### config.mk
export PLATFORM = asap7
export DESIGN_NAME = pb_step_conditioner
export DESIGN_NICKNAME = d
export VERILOG_FILES = /design/src/rtl/pb_step_conditioner.sv
export SDC_FILE = /design/constraint.sdc
export NUM_CORES = 1
export LEC_CHECK = 0
export BUFFER_PORTS_ARGS = -buffer_cell BUFx2_ASAP7_75t_R
export CAP_MARGIN = 10
export CORE_ASPECT_RATIO = 0.6
export CORE_MARGIN = 1
export CORE_UTILIZATION = 45
export CORNER = TC
export DETAILED_ROUTE_END_ITERATION = 7
export SYNTH_ARGS = -nofsm -noshare
export SYNTH_HDL_FRONTEND = slang
export SYNTH_SLANG_ARGS = --single-unit
### constraint.sdc
# times in ps, capacitances in fF
create_clock -name hz100 -period 680 [get_ports hz100]
set_input_delay 34 -clock hz100 [delete_from_list [all_inputs] [get_ports hz100]]
set_output_delay 34 -clock hz100 [all_outputs]
set_load 0.5 [all_outputs]
### src/rtl/pb_step_conditioner.sv
`default_nettype none
// ============================================================================
// Module   : pb_step_conditioner
// Purpose  : Conditions raw pushbuttons for the button-clocked state machine.
//            Each channel is synchronized to hz100, debounced, and turned
//            into a one-cycle press pulse, a one-cycle release pulse and a
//            clean debounced level. Optional auto-repeat re-fires press
//            while a button stays held.
// Ports    : hz100          - 100 Hz system clock, rising edge
//            reset_n        - asynchronous active-low reset
//            pb_raw[NCH]    - raw asynchronous button levels, 1 = pressed
//            press[NCH]     - one-cycle pulse per accepted press or repeat
//            release_pulse[NCH] - one-cycle pulse per accepted release
//                             (release is a reserved word in SystemVerilog)
//            level[NCH]     - debounced button state
// Revision : 1.0 - initial release
// ============================================================================
module pb_step_conditioner #(
  parameter int NCH           = 2,
  parameter int DEBOUNCE      = 5,
  parameter int REPEAT_EN     = 0,
  parameter int REPEAT_DELAY  = 50,
  parameter int REPEAT_PERIOD = 10
) (
  input  logic           hz100,
  input  logic           reset_n,
  input  logic [NCH-1:0] pb_raw,
  output logic [NCH-1:0] press,
  output logic [NCH-1:0] release_pulse,
  output logic [NCH-1:0] level
);

  // Terminal values of the 8-bit counters. The debounce counter reaches
  // DEBOUNCE-1 on the DEBOUNCE-th consecutive stable sample because the
  // first stable sample loads it with 1.
  localparam logic [7:0] DEB_LAST = 8'(DEBOUNCE - 1);
  localparam logic [7:0] DLY_LAST = 8'(REPEAT_DELAY - 1);
  localparam logic [7:0] PER_LAST = 8'(REPEAT_PERIOD - 1);

  typedef enum logic [1:0] {
    ST_IDLE         = 2'd0,
    ST_PRESS_WAIT   = 2'd1,
    ST_HELD         = 2'd2,
    ST_RELEASE_WAIT = 2'd3
  } state_t;

  // Two-flop synchronizer; the FSMs only ever look at the second stage.
  logic [NCH-1:0] sync_q1;
  logic [NCH-1:0] sync_q2;

  always_ff @(posedge hz100 or negedge reset_n) begin
    if (!reset_n) begin
      sync_q1 <= '0;
      sync_q2 <= '0;
    end else begin
      sync_q1 <= pb_raw;
      sync_q2 <= sync_q1;
    end
  end

  for (genvar ch = 0; ch < NCH; ch++) begin : g_ch
    state_t     state_q, state_d;
    logic [7:0] cnt_q, cnt_d;
    logic [7:0] rcnt_q, rcnt_d;
    logic       rptd_q, rptd_d;   // first repeat already fired in this hold
    logic       press_q, press_d;
    logic       rel_q, rel_d;
    logic       level_q, level_d;
    logic       s;

    assign s = sync_q2[ch];

    always_ff @(posedge hz100 or negedge reset_n) begin
      if (!reset_n) begin
        state_q <= ST_IDLE;
        cnt_q   <= 8'd0;
        rcnt_q  <= 8'd0;
        rptd_q  <= 1'b0;
        press_q <= 1'b0;
        rel_q   <= 1'b0;
        level_q <= 1'b0;
      end else begin
        state_q <= state_d;
        cnt_q   <= cnt_d;
        rcnt_q  <= rcnt_d;
        rptd_q  <= rptd_d;
        press_q <= press_d;
        rel_q   <= rel_d;
        level_q <= level_d;
      end
    end

    always_comb begin
      state_d = state_q;
      cnt_d   = cnt_q;
      rcnt_d  = rcnt_q;
      rptd_d  = rptd_q;
      press_d = 1'b0;
      rel_d   = 1'b0;
      level_d = level_q;

      case (state_q)
        ST_IDLE: begin
          if (s) begin
            if (DEBOUNCE == 1) begin
              state_d = ST_HELD;
              press_d = 1'b1;
              level_d = 1'b1;
              rcnt_d  = 8'd0;
              rptd_d  = 1'b0;
            end else begin
              state_d = ST_PRESS_WAIT;
              cnt_d   = 8'd1;
            end
          end
        end

        ST_PRESS_WAIT: begin
          if (!s) begin
            state_d = ST_IDLE;
          end else if (cnt_q == DEB_LAST) begin
            state_d = ST_HELD;
            press_d = 1'b1;
            level_d = 1'b1;
            rcnt_d  = 8'd0;
            rptd_d  = 1'b0;
          end else begin
            cnt_d = cnt_q + 8'd1;
          end
        end

        ST_HELD: begin
          if (!s) begin
            if (DEBOUNCE == 1) begin
              state_d = ST_IDLE;
              rel_d   = 1'b1;
              level_d = 1'b0;
            end else begin
              state_d = ST_RELEASE_WAIT;
              cnt_d   = 8'd1;
            end
          end else if (REPEAT_EN != 0) begin
            // rcnt counts cycles since HELD entry (or since the last
            // repeat); it is reloaded on every fire so it cannot overflow.
            if (rcnt_q == (rptd_q ? PER_LAST : DLY_LAST)) begin
              press_d = 1'b1;
              rcnt_d  = 8'd0;
              rptd_d  = 1'b1;
            end else begin
              rcnt_d = rcnt_q + 8'd1;
            end
          end
        end

        ST_RELEASE_WAIT: begin
          // rcnt/rptd are untouched here, so a rejected release glitch
          // resumes the repeat schedule where it left off.
          if (s) begin
            state_d = ST_HELD;
          end else if (cnt_q == DEB_LAST) begin
            state_d = ST_IDLE;
            rel_d   = 1'b1;
            level_d = 1'b0;
          end else begin
            cnt_d = cnt_q + 8'd1;
          end
        end

        default: begin
          state_d = ST_IDLE;
        end
      endcase
    end

    assign press[ch]         = press_q;
    assign release_pulse[ch] = rel_q;
    assign level[ch]         = level_q;
  end

endmodule
`default_nettype wire

# == Word-level counts from Yosys, hierarchy flattened ==
# Cells that the tools add are included.
# op_classes
addsub,2
mux,46
eq_ne,24
n_reduce_logical,10
# op_table
op,count
two-way mux 8 bit,10
case mux 8 bit (4 select lines),2
two-way mux 2 bit,12
inequality test 2 bit (second input constant),12
two-way mux 1 bit,18
adder 8 x 1 -> 8 bit (second input constant),2
equality test 8 x 3 -> 1 bit (second input constant),2
case mux 2 bit (4 select lines),2
AND reduction 4 bit,4
inequality test 3 bit (second input constant),4
AND reduction 5 bit,2
equality test 2 bit (second input constant),4
equality test 2 x 1 -> 1 bit (second input constant),2
zero test 2 bit,2
case mux 1 bit (2 select lines),2
nonzero test 2 bit,2
# totals
elab_cells,94
reg_bits,30
out_inout_bits,6

# == Depth between registers and ports, before layout ==
# Gate-level depths: netlist (run 1).
# logic_depth
depth_word,4
depth_mapped,6
depth_no_buf,5

# == Worst setup path before layout (run 1) ==
# No wires, ideal clock.
# synth_path
path_type,register to register
start,register g_ch[0].cnt_q[2]
end,register g_ch[0].cnt_q[7]
n_path_buf,0
setup_ps,19.0
slack_ps,438.8
required_ps,661.0
arrival_time_ps,222.2
path_stages_with_launch,5
path_cell_list,DFFASRHQNx1 -> OR5x1 -> OR5x1 -> OAI21x1 -> AO22x2
# synth_between
elab_chain_len,4
# synth_rtl
element,line,text
from (decl),63,"logic [7:0] cnt_q, cnt_d;"
from (signal assigned),84,cnt_q <= cnt_d;
adder 8 x 1 -> 8 bit or equality test 8 x 3 -> 1 bit (tied branches),--,
two-way mux 8 bit (*),"121, 160",
"two-way mux 8 bit, on equally long branches","158, 119",
case mux 8 bit (4 select lines) (*),102,case (state_q)
# Mark *: on every way between the ends. The rest lies on a longest branch, timed or not. The select of a mux whose other input is x is not followed.
# A chain may end at the register's enable or synchronous reset.

# == Worst setup path in the final report (run 1) ==
# layout_path
start,register g_ch[0].cnt_q[0]
end,register g_ch[0].cnt_q[7]
# The elaborated chain is that of the path after synthesis.

==> results of run 1 <==
registers in the layout, indices dropped and copies added, names as in the netlist:
name / count
g_ch.press_q: 2
sync_q1: 2
g_ch.state_q: 4
sync_q2: 2
g_ch.rel_q: 2
g_ch.cnt_q: 16
g_ch.level_q: 2
power by group through the flow:
stage	clock network, mW	logic, mW	registers [mW]
5_1_grt	0.0400	0.0706	0.0730
6_report	0.0377	0.0671	0.0717
4_1_cts	0.0383	0.0671	0.0717
2_1_floorplan	0	0.0632	0.0690
3_5_place_dp	0	0.0665	0.0731
3_3_place_gp	0	0.0658	0.0728
worst register-to-register path, stage delays in order, from the launching register on:
cell and delay (ps):
DFFASRHQNx1 85, OR5x1 67, OR5x1 57, OAI21x1 10, AO22x2 23
through the flow:
step                      cell area (sq um)  setup slack (ps)  cells  hold slack, ps  power, mW
after floorplan                        24.2               439    185            12.8      0.132
after global placement                 25.3               432    225            39.5      0.139
after detailed placement               25.3               429    225            39.5      0.140
after CTS                              26.4               423    237           0.258      0.177
after global routing                   26.5               417    238            8.71      0.184
final                                  26.5               424    238            12.1      0.177
cell usage in the layout (no fill, tap or decap):
master	instances
AO21x2	2
OA21x2	6
NOR3x1	1
NOR2x1	4
AO22x1	3
TIEHIx1	30
AND5x2	2
AOI211x1	1
OR2x2	3
AND2x2	3
AND3x1	8
BUFx8	1
AO22x2	1
OR5x1	3
INVx1	28
OR3x1	8
AO32x1	2
AOI22x1	1
BUFx2	19
XNOR2x2	2
XOR2x2	1
AOI21x1	4
NAND2x1	2
OR2x6	1
DFFASRHQNx1	30
NOR2x2	1
AND4x1	4
AO21x1	13
OAI21x1	8
INVx3	1
BUFx10	1
INVx4	1
OR4x1	3
per-layer routing:
metal  part of all wire (%)  wire length (um)  GRT usage, %
M7                        0                 0             0
M6                        0                 0             0
M5                      1.2                 4          1.20
M4                      9.5                33          2.51
M3                       44               152          9.02
M2                       45               156          14.3
cell type report:
type / count / area (sq um) / area share, %
sequential: 30 / 11.4 / 42.9
multi-input combinational: 87 / 9.51 / 35.9
tie: 30 / 1.31 / 4.95
inverter: 29 / 1.30 / 4.90
tap: 40 / 1.17 / 4.40
timing repair buffer: 14 / 1.02 / 3.85
clock buffer: 7 / 0.744 / 2.81
clock inverter: 1 / 0.0875 / 0.330
worst paths after layout:
path | endpoint | slack (ps) | depth (start not counted)
hold reg to reg | sync_q2[0]$_DFF_PN0_ | 45 | 1
min in group asynchronous | sync_q2[1]$_DFF_PN0_ | 13 | 2
setup reg to reg | g_ch[0].cnt_q[7]$_DFFE_PN0P_ | 424 | 4
max in group asynchronous | g_ch[1].cnt_q[0]$_DFFE_PN0P_ | 629 | 2
hold / removal | sync_q1[1]$_DFF_PN0_ | 12 | 3
setup / recovery | g_ch[0].cnt_q[7]$_DFFE_PN0P_ | 424 | 4
repair_timing:
item,4_1_cts,5_1_grt
gates resized for setup,0,0
endpoints found under the hold margin,2,5
hold buffers,4,1
cells by family (layout without fill, tap and decap cells):
group                  Yosys count  in the layout  synth area share [%]
buffers and inverters           38             51                  8.89
XOR/XNOR                         3              3                  2.10
AO/OA/AOI/OAI                   41             41                  19.4
AND/OR/NAND/NOR                 43             43                  19.9
other                            1             30                 0.190
flip-flops                      30             30                  49.5
==> impl_metrics.ini, run 1 <==
[outcome]
outcome = complete, no violations

[setup_path]
critPathMaxStageDelay_ps = 85
critPathBufInv = 0
cp_top_family = simple AND/OR/NAND/NOR gates
path_max_fanout = 8
crit_top_cell = OR5x1
cp-start-kind = flop
end_kind = flop
r2r-start = g_ch[0].cnt_q[0]$_DFFE_PN0P_
cp_cell_sequence = OR5x1, OR5x1, OAI21x1, AO22x2
critPathLaunch = g_ch[0].cnt_q[0]$_DFFE_PN0P_
crit_required_ps = 714
crit_arrival_ps = 291
crit_type = flop to flop
crit_path_top_delay_cell = DFFASRHQNx1

[timing]
rsz0062_at_grt = no
finalCriticalPeriod_ps = 256
final-setup-viol-count = 0
slew_violations = 0
period_share_pct = 37.7
slew_headroom_pct = 57.7
worst_pin_slew_ps = 135
max_freq_mhz = 3900
finalSetupTns_ps = 0
hold_viol_final = 0
skew_ps = 5.14

[floorplanning]
die_y_um = 7.53
num_io_pins = 10
die_w_um = 11.2
row_count = 20
dieArea_sq_um = 84.5
design.core.area_sq_um = 49.6
initial_utilization_pct = 46.3

[power_and_ir_drop]
p_int_uw = 106
p_sw_uw = 70.4
p_leak_nw = 17.2
swShare_pct = 39.9
pwr-share-seq_pct = 40.6
ir_drop_v = 0.00206
p_clk_share_pct = 21.4
power_per_cell_area_mw_per_mm2 = 6660
combinationalPowerShare_pct = 38.0

[finish]
drive_gt1_share_pct = 22.7
utilization_pct = 53.5
fillers = 264
diodes = 0
fin_nets = 201
syn_to_final_growth_pct = 15.4

[synthesis]
seq_area_frac_synth_pct = 49.5
yosys-top-cells-count = DFFASRHQNx1 (30), INVx1 (28), AO21x1 (13)
yosys_register_bits = 30
syn_avg_cell_area_sq_um = 0.147
synthFlopType = DFFASRHQNx1
async_flop_share_pct = 100
yosysWarnings = 1
synthesis.area_sq_um = 23.0
synthTopCellsByArea = DFFASRHQNx1 (50%), INVx1 (5.3%), AO21x1 (5.0%)
synth_area_leader_cell = DFFASRHQNx1
synth_top_area_share_pct = 49.5
yosysUniqueCellTypes = 32
netlist_instances = 156
yosysMostFrequentCell = DFFASRHQNx1

[grt]
grt_max_degree = 31
grt_pass1_wl_um = 585
grt-ovfl-total = 0
globalRouteTotalUtil_pct = 5.42
grt_pass1_vias = 1300

[drt]
avgViaCountPerCell = 6.20
ant_nets = 0
drtIter0Drc = 14
drc = 0
post_drt_wl_per_cell_um = 1.45
dr.pass1.iters = 3
wirelength_um = 346
vias = 1476

[placed_design]
hpwl_um = 259
io_buffers = 9
globalplace.congestion = 0.541

[clock_tree]
cts_root_buf = BUFx2
h-tree-depth = 2
clk_latency_ps = 51
cts_buffers = 5
cts_tree = done
cts_setup_buffers = 0
cts_sinks = 30
clockBufferDepth = 2
clkTransAtPathRegs_ps = 32

[min_path]
hp-class = input pin to flop
hp-start = pb_raw[1]

[job]
maxCapViolations = 0
Power figures use the tool's default switching activity.
==> run 2, diff against run 1 <==
==> constraint.sdc (replaced) <==
# times in ps, capacitances in fF
create_clock -name hz100 -period 250 [get_ports hz100]
set_input_delay 12.5 -clock hz100 [delete_from_list [all_inputs] [get_ports hz100]]
set_output_delay 12.5 -clock hz100 [all_outputs]
set_load 0.5 [all_outputs]
==> run 2 against run 1 <==
Effect of this change:
- final area increased by 6.2%
- maximum frequency up 5.5%
- power rose to 2.9 times the previous value
- critical path type unchanged
- critical endpoint unchanged
- highest routed layer unchanged
==> impl_metrics.ini, run 2 (same netlist as run 1, synthesis figures left out) <==
[outcome]
outcome = complete, no violations

[finish]
utilization_pct = 56.8
largest_reg_flops = 16
reg_top3 = g_ch.cnt_q (16), g_ch.state_q (4)
drive_gt1_share_pct = 29.5
fin_nets = 220
syn_to_final_growth_pct = 22.5
top_register = g_ch.cnt_q
diodes = 0
final_cell_mix = DFFASRHQNx1 (30), TIEHIx1 (30), INVx1 (28)

[drt]
wirelength_um = 376
ant_nets = 0
dr.pass1.iters = 4
avgViaCountPerCell = 6.14
post_drt_wl_per_cell_um = 1.46
drc = 0
vias = 1578
drtIter0Drc = 32

[timing]
rsz0062_at_grt = no
slew_violations = 0
hold_viol_final = 0
max_freq_mhz = 4110
finalSetupTns_ps = 0
slew_headroom_pct = 59.0
final-setup-viol-count = 0
period_share_pct = 97.2
worst_pin_slew_ps = 131
finalCriticalPeriod_ps = 243
skew_ps = 5.13

[floorplanning]
row_count = 20
die_y_um = 7.53
design.core.area_sq_um = 49.6
die_w_um = 11.2
num_io_pins = 10
initial_utilization_pct = 46.3
dieArea_sq_um = 84.5

[power_and_ir_drop]
swShare_pct = 38.7
p_clk_share_pct = 20.5
p_int_uw = 316
p_sw_uw = 200
p_leak_nw = 19.9
pwr-share-seq_pct = 35.3
combinationalPowerShare_pct = 44.2
ir_drop_v = 0.00613
power_per_cell_area_mw_per_mm2 = 18300

[setup_path]
rrSetupSlack_ps = 7
crit_required_ps = 284
crit_arrival_ps = 277
cp-start-kind = flop
path_max_fanout = 8
end_kind = flop
crit_type = flop to flop

[grt]
grt_pass1_vias = 1441
grt_max_degree = 31
grt-ovfl-total = 0
grt_pass1_wl_um = 636
globalRouteTotalUtil_pct = 5.84

[clock_tree]
clkTransAtPathRegs_ps = 31
cts_tree = done
cts_root_buf = BUFx2
cts_buffers = 5
clockBufferDepth = 2
cts_sinks = 30
clk_latency_ps = 50
h-tree-depth = 2

[min_path]
hp-class = input pin to flop

[placed_design]
hpwl_um = 287
io_buffers = 9
globalplace.congestion = 0.526

[job]
maxCapViolations = 0
run 2: worst paths after layout:
check                      cells past startpoint                          from                            to
setup / recovery                               4  g_ch[0].cnt_q[0]$_DFFE_PN0P_  g_ch[0].cnt_q[7]$_DFFE_PN0P_
hold / removal                                 4                     pb_raw[1]          sync_q1[1]$_DFF_PN0_
setup reg to reg                               4  g_ch[0].cnt_q[0]$_DFFE_PN0P_  g_ch[0].cnt_q[7]$_DFFE_PN0P_
min in group asynchronous                      3                       reset_n   g_ch[1].level_q$_DFFE_PN0P_
hold reg to reg                                1          sync_q1[1]$_DFF_PN0_          sync_q2[1]$_DFF_PN0_
max in group asynchronous                      3                       reset_n  g_ch[1].cnt_q[0]$_DFFE_PN0P_
run 2: metal layers:
layer	global-route usage, %	up-vias	wire [um]
M1	-	615	-
M2	15.8	859	165
M3	9.87	100	161
M4	2.36	4	45
M5	1.00	0	3
M6	0	0	0
M7	0	-	0
run 2: cell type report:
cell class	count	area, sq um
tie	30	1.31
clock inverter	1	0.0729
sequential	30	11.4
clock buffer	7	0.773
multi-input combinational	87	9.51
timing repair buffer	33	2.64
tap	40	1.17
fill	270	21.4
inverter	29	1.30
run 2: metrics by stage:
step                setup slack [ps]  hold slack (ps)  area, sq um  cells  power, mW
floorplan                       8.81            -8.66         24.2    185      0.360
global placement                14.2             17.9         26.5    239      0.407
finish                          6.88             7.96         28.1    257      0.515
detailed placement              7.47             18.0         26.5    239      0.410
CTS                             6.46             6.15         28.0    255      0.517
global route                   0.399             5.51         28.1    257      0.534
run 2: power by group through the flow:
| stage | clock, mW | combinational (mW) | sequential, mW |
|---|---|---|---|
| CTS | 0.107 | 0.228 | 0.182 |
| global placement | 0 | 0.223 | 0.184 |
| finish | 0.105 | 0.228 | 0.182 |
| detailed placement | 0 | 0.225 | 0.185 |
| floorplan | 0 | 0.172 | 0.188 |
| global route | 0.112 | 0.238 | 0.184 |
run 2: critical path, stage by stage (launching register included):
cell         delay (ps)
DFFASRHQNx1          86
OR5x1                55
OR5x1                53
OAI21x1              10
AO22x2               23
run 2: what timing repair did:
action / 4_1_cts / 5_1_grt
setup buffers: 0 / 2
hold endpoints to repair: 32 / 0
hold buffers: 8 / 0
gates resized for setup: 0 / 0
setup endpoints to repair: 0 / 1
==> run 3, diff against run 2 <==
==> constraint.sdc (replaced) <==
# times in ps, capacitances in fF
create_clock -name hz100 -period 260 [get_ports hz100]
set_input_delay 13 -clock hz100 [delete_from_list [all_inputs] [get_ports hz100]]
set_output_delay 13 -clock hz100 [all_outputs]
set_load 0.5 [all_outputs]
==> run 3 against run 2 <==
Effect of this change:
- sequential share of layout area rose by 0.42 points
- critical path depth did not move
- hold slack got worse by 1.1 ps
- non-clock buffer count fell by 3
- power fell by 4.4%
- via count fell by 0.13%
- final cell count fell by 1.2%
- sequential cell count did not move
- count of clock-buffer cells in the layout rose by 1
- first-iteration DRC count rose by 28%
- critical endpoint unchanged
==> impl_metrics.ini, run 3 (same netlist as run 1, synthesis figures left out) <==
[grt]
grt_pass1_wl_um = 651
grt_pass1_vias = 1417
grt_max_degree = 31
use_m4_pct = 2.51
use_m2_pct = 16.6
busiest_layer = M2
grt-ovfl-total = 0
globalRouteTotalUtil_pct = 6.07
m3_usage_pct = 9.65

[finish]
utilization_pct = 56.2
fin_nets = 217
reg_top3 = g_ch.cnt_q (16), g_ch.state_q (4)
diodes = 0
syn_to_final_growth_pct = 21.3
final_cell_count_no_fill = 254
largest_reg_flops = 16
drive_gt1_share_pct = 28.5
final_cell_mix = DFFASRHQNx1 (30), TIEHIx1 (30), INVx1 (28)
top_register = g_ch.cnt_q

[timing]
holdWs_ps = 6.88
rsz0062_at_grt = no
max_freq_mhz = 4100
hold_viol_final = 0
period_share_pct = 93.7
finalCriticalPeriod_ps = 244
slew_violations = 0
finalSetupTns_ps = 0
slew_headroom_pct = 58.2
skew_ps = 4.80
final-setup-viol-count = 0
worst_pin_slew_ps = 134

[drt]
vias = 1576
wirelength_um = 383
post_drt_wl_per_cell_um = 1.51
wl_m3_um = 162
dr.pass1.iters = 3
wl_m2_um = 170
avgViaCountPerCell = 6.20
drtIter0Drc = 41
dr_wl_m4_um = 44
ant_nets = 0
drc = 0

[clock_tree]
cts_tree = done
cts_setup_buffers = 0
clkTransAtPathRegs_ps = 31
cts_sinks = 30
clk_latency_ps = 51
cts_buffers = 5
cts_root_buf = BUFx2
h-tree-depth = 2
clockBufferDepth = 2

[floorplanning]
row_count = 20
num_io_pins = 10
dieArea_sq_um = 84.5
design.core.area_sq_um = 49.6
die_y_um = 7.53
initial_utilization_pct = 46.3
die_w_um = 11.2

[power_and_ir_drop]
ir_drop_v = 0.00609
p_sw_uw = 190
p_clk_share_pct = 20.0
swShare_pct = 38.6
p_leak_nw = 19.2
power_per_cell_area_mw_per_mm2 = 17700
pwr-share-seq_pct = 35.4
combinationalPowerShare_pct = 44.6
p_int_uw = 302

[setup_path]
r2r_cells = 4
crit_type = flop to flop
crit_arrival_ps = 277
cp-start-kind = flop
end_kind = flop
rrSetupSlack_ps = 16
crit_required_ps = 294
r2r-end = g_ch[0].cnt_q[7]$_DFFE_PN0P_
r2r-start = g_ch[0].cnt_q[0]$_DFFE_PN0P_
path_max_fanout = 8

[placed_design]
io_buffers = 9
globalplace.congestion = 0.548
place_inst = 238
hpwl_um = 281

[job]
maxCapViolations = 0

[outcome]
outcome = complete, no violations

[min_path]
hp-class = input pin to asynchronous set/reset pin
[run 3: area by class of cell]
class	count	area, sq um
inverters	29	1.30
repair buffers	30	2.38
fillers	293	21.7
flip-flops and latches	30	11.4
tie cells	30	1.31
multi-input cells	87	9.51
well taps	40	1.17
clock buffers	8	0.816
[run 3: stage by stage]
| step | setup WS (ps) | total power, mW | instance area [sq um] |
|---|---|---|---|
| 2_1_floorplan | 18.8 | 0.346 | 24.2 |
| 3_3_place_gp | 23.6 | 0.391 | 26.4 |
| 3_5_place_dp | 19.2 | 0.394 | 26.4 |
| 4_1_cts | 17.6 | 0.493 | 27.8 |
| 5_1_grt | 8.71 | 0.513 | 27.8 |
| 6_report | 16.4 | 0.493 | 27.8 |
[run 3: power groups by stage]
| stage | sequential, mW | combinational, mW | clock (mW) |
|---|---|---|---|
| floorplan | 0.181 | 0.165 | 0 |
| global placement | 0.177 | 0.214 | 0 |
| detailed placement | 0.178 | 0.216 | 0 |
| CTS | 0.174 | 0.220 | 0.0994 |
| global route | 0.177 | 0.230 | 0.106 |
| finish | 0.174 | 0.220 | 0.0985 |
[run 3: worst max path at each step]
stage,slack (ps),start,endpoint,cells past startpoint
2_1_floorplan,19,g_ch[0].cnt_q[2]$_DFFE_PN0P_,g_ch[0].cnt_q[7]$_DFFE_PN0P_,4
3_3_place_gp,24,g_ch[1].cnt_q[6]$_DFFE_PN0P_,g_ch[1].cnt_q[4]$_DFFE_PN0P_,5
3_5_place_dp,19,g_ch[1].cnt_q[6]$_DFFE_PN0P_,g_ch[1].cnt_q[4]$_DFFE_PN0P_,5
4_1_cts,18,g_ch[1].cnt_q[5]$_DFFE_PN0P_,g_ch[1].cnt_q[6]$_DFFE_PN0P_,4
5_1_grt,9,g_ch[1].cnt_q[6]$_DFFE_PN0P_,g_ch[1].cnt_q[4]$_DFFE_PN0P_,5
6_report,16,g_ch[0].cnt_q[0]$_DFFE_PN0P_,g_ch[0].cnt_q[7]$_DFFE_PN0P_,4
[run 3: timing repair]
action                                  in CTS  in global routing
resized for setup                            0                  0
hold buffers                                 8                  0
endpoints found under the hold margin       32                  0
endpoints found under the setup margin       0                  0
[run 3: metal layers]
| layer | part of all wire (%) | up-vias |
|---|---|---|
| M1 | - | 609 |
| M2 | 44 | 878 |
| M3 | 42 | 79 |
| M4 | 11 | 10 |
| M5 | 1.6 | 0 |
| M6 | 0 | 0 |
| M7 | 0 | - |
[run 3: worst max-delay path, cell delays in order (launching register included)]
cell         delay, ps
DFFASRHQNx1         85
OR5x1               56
OR5x1               53
OAI21x1             10
AO22x2              23
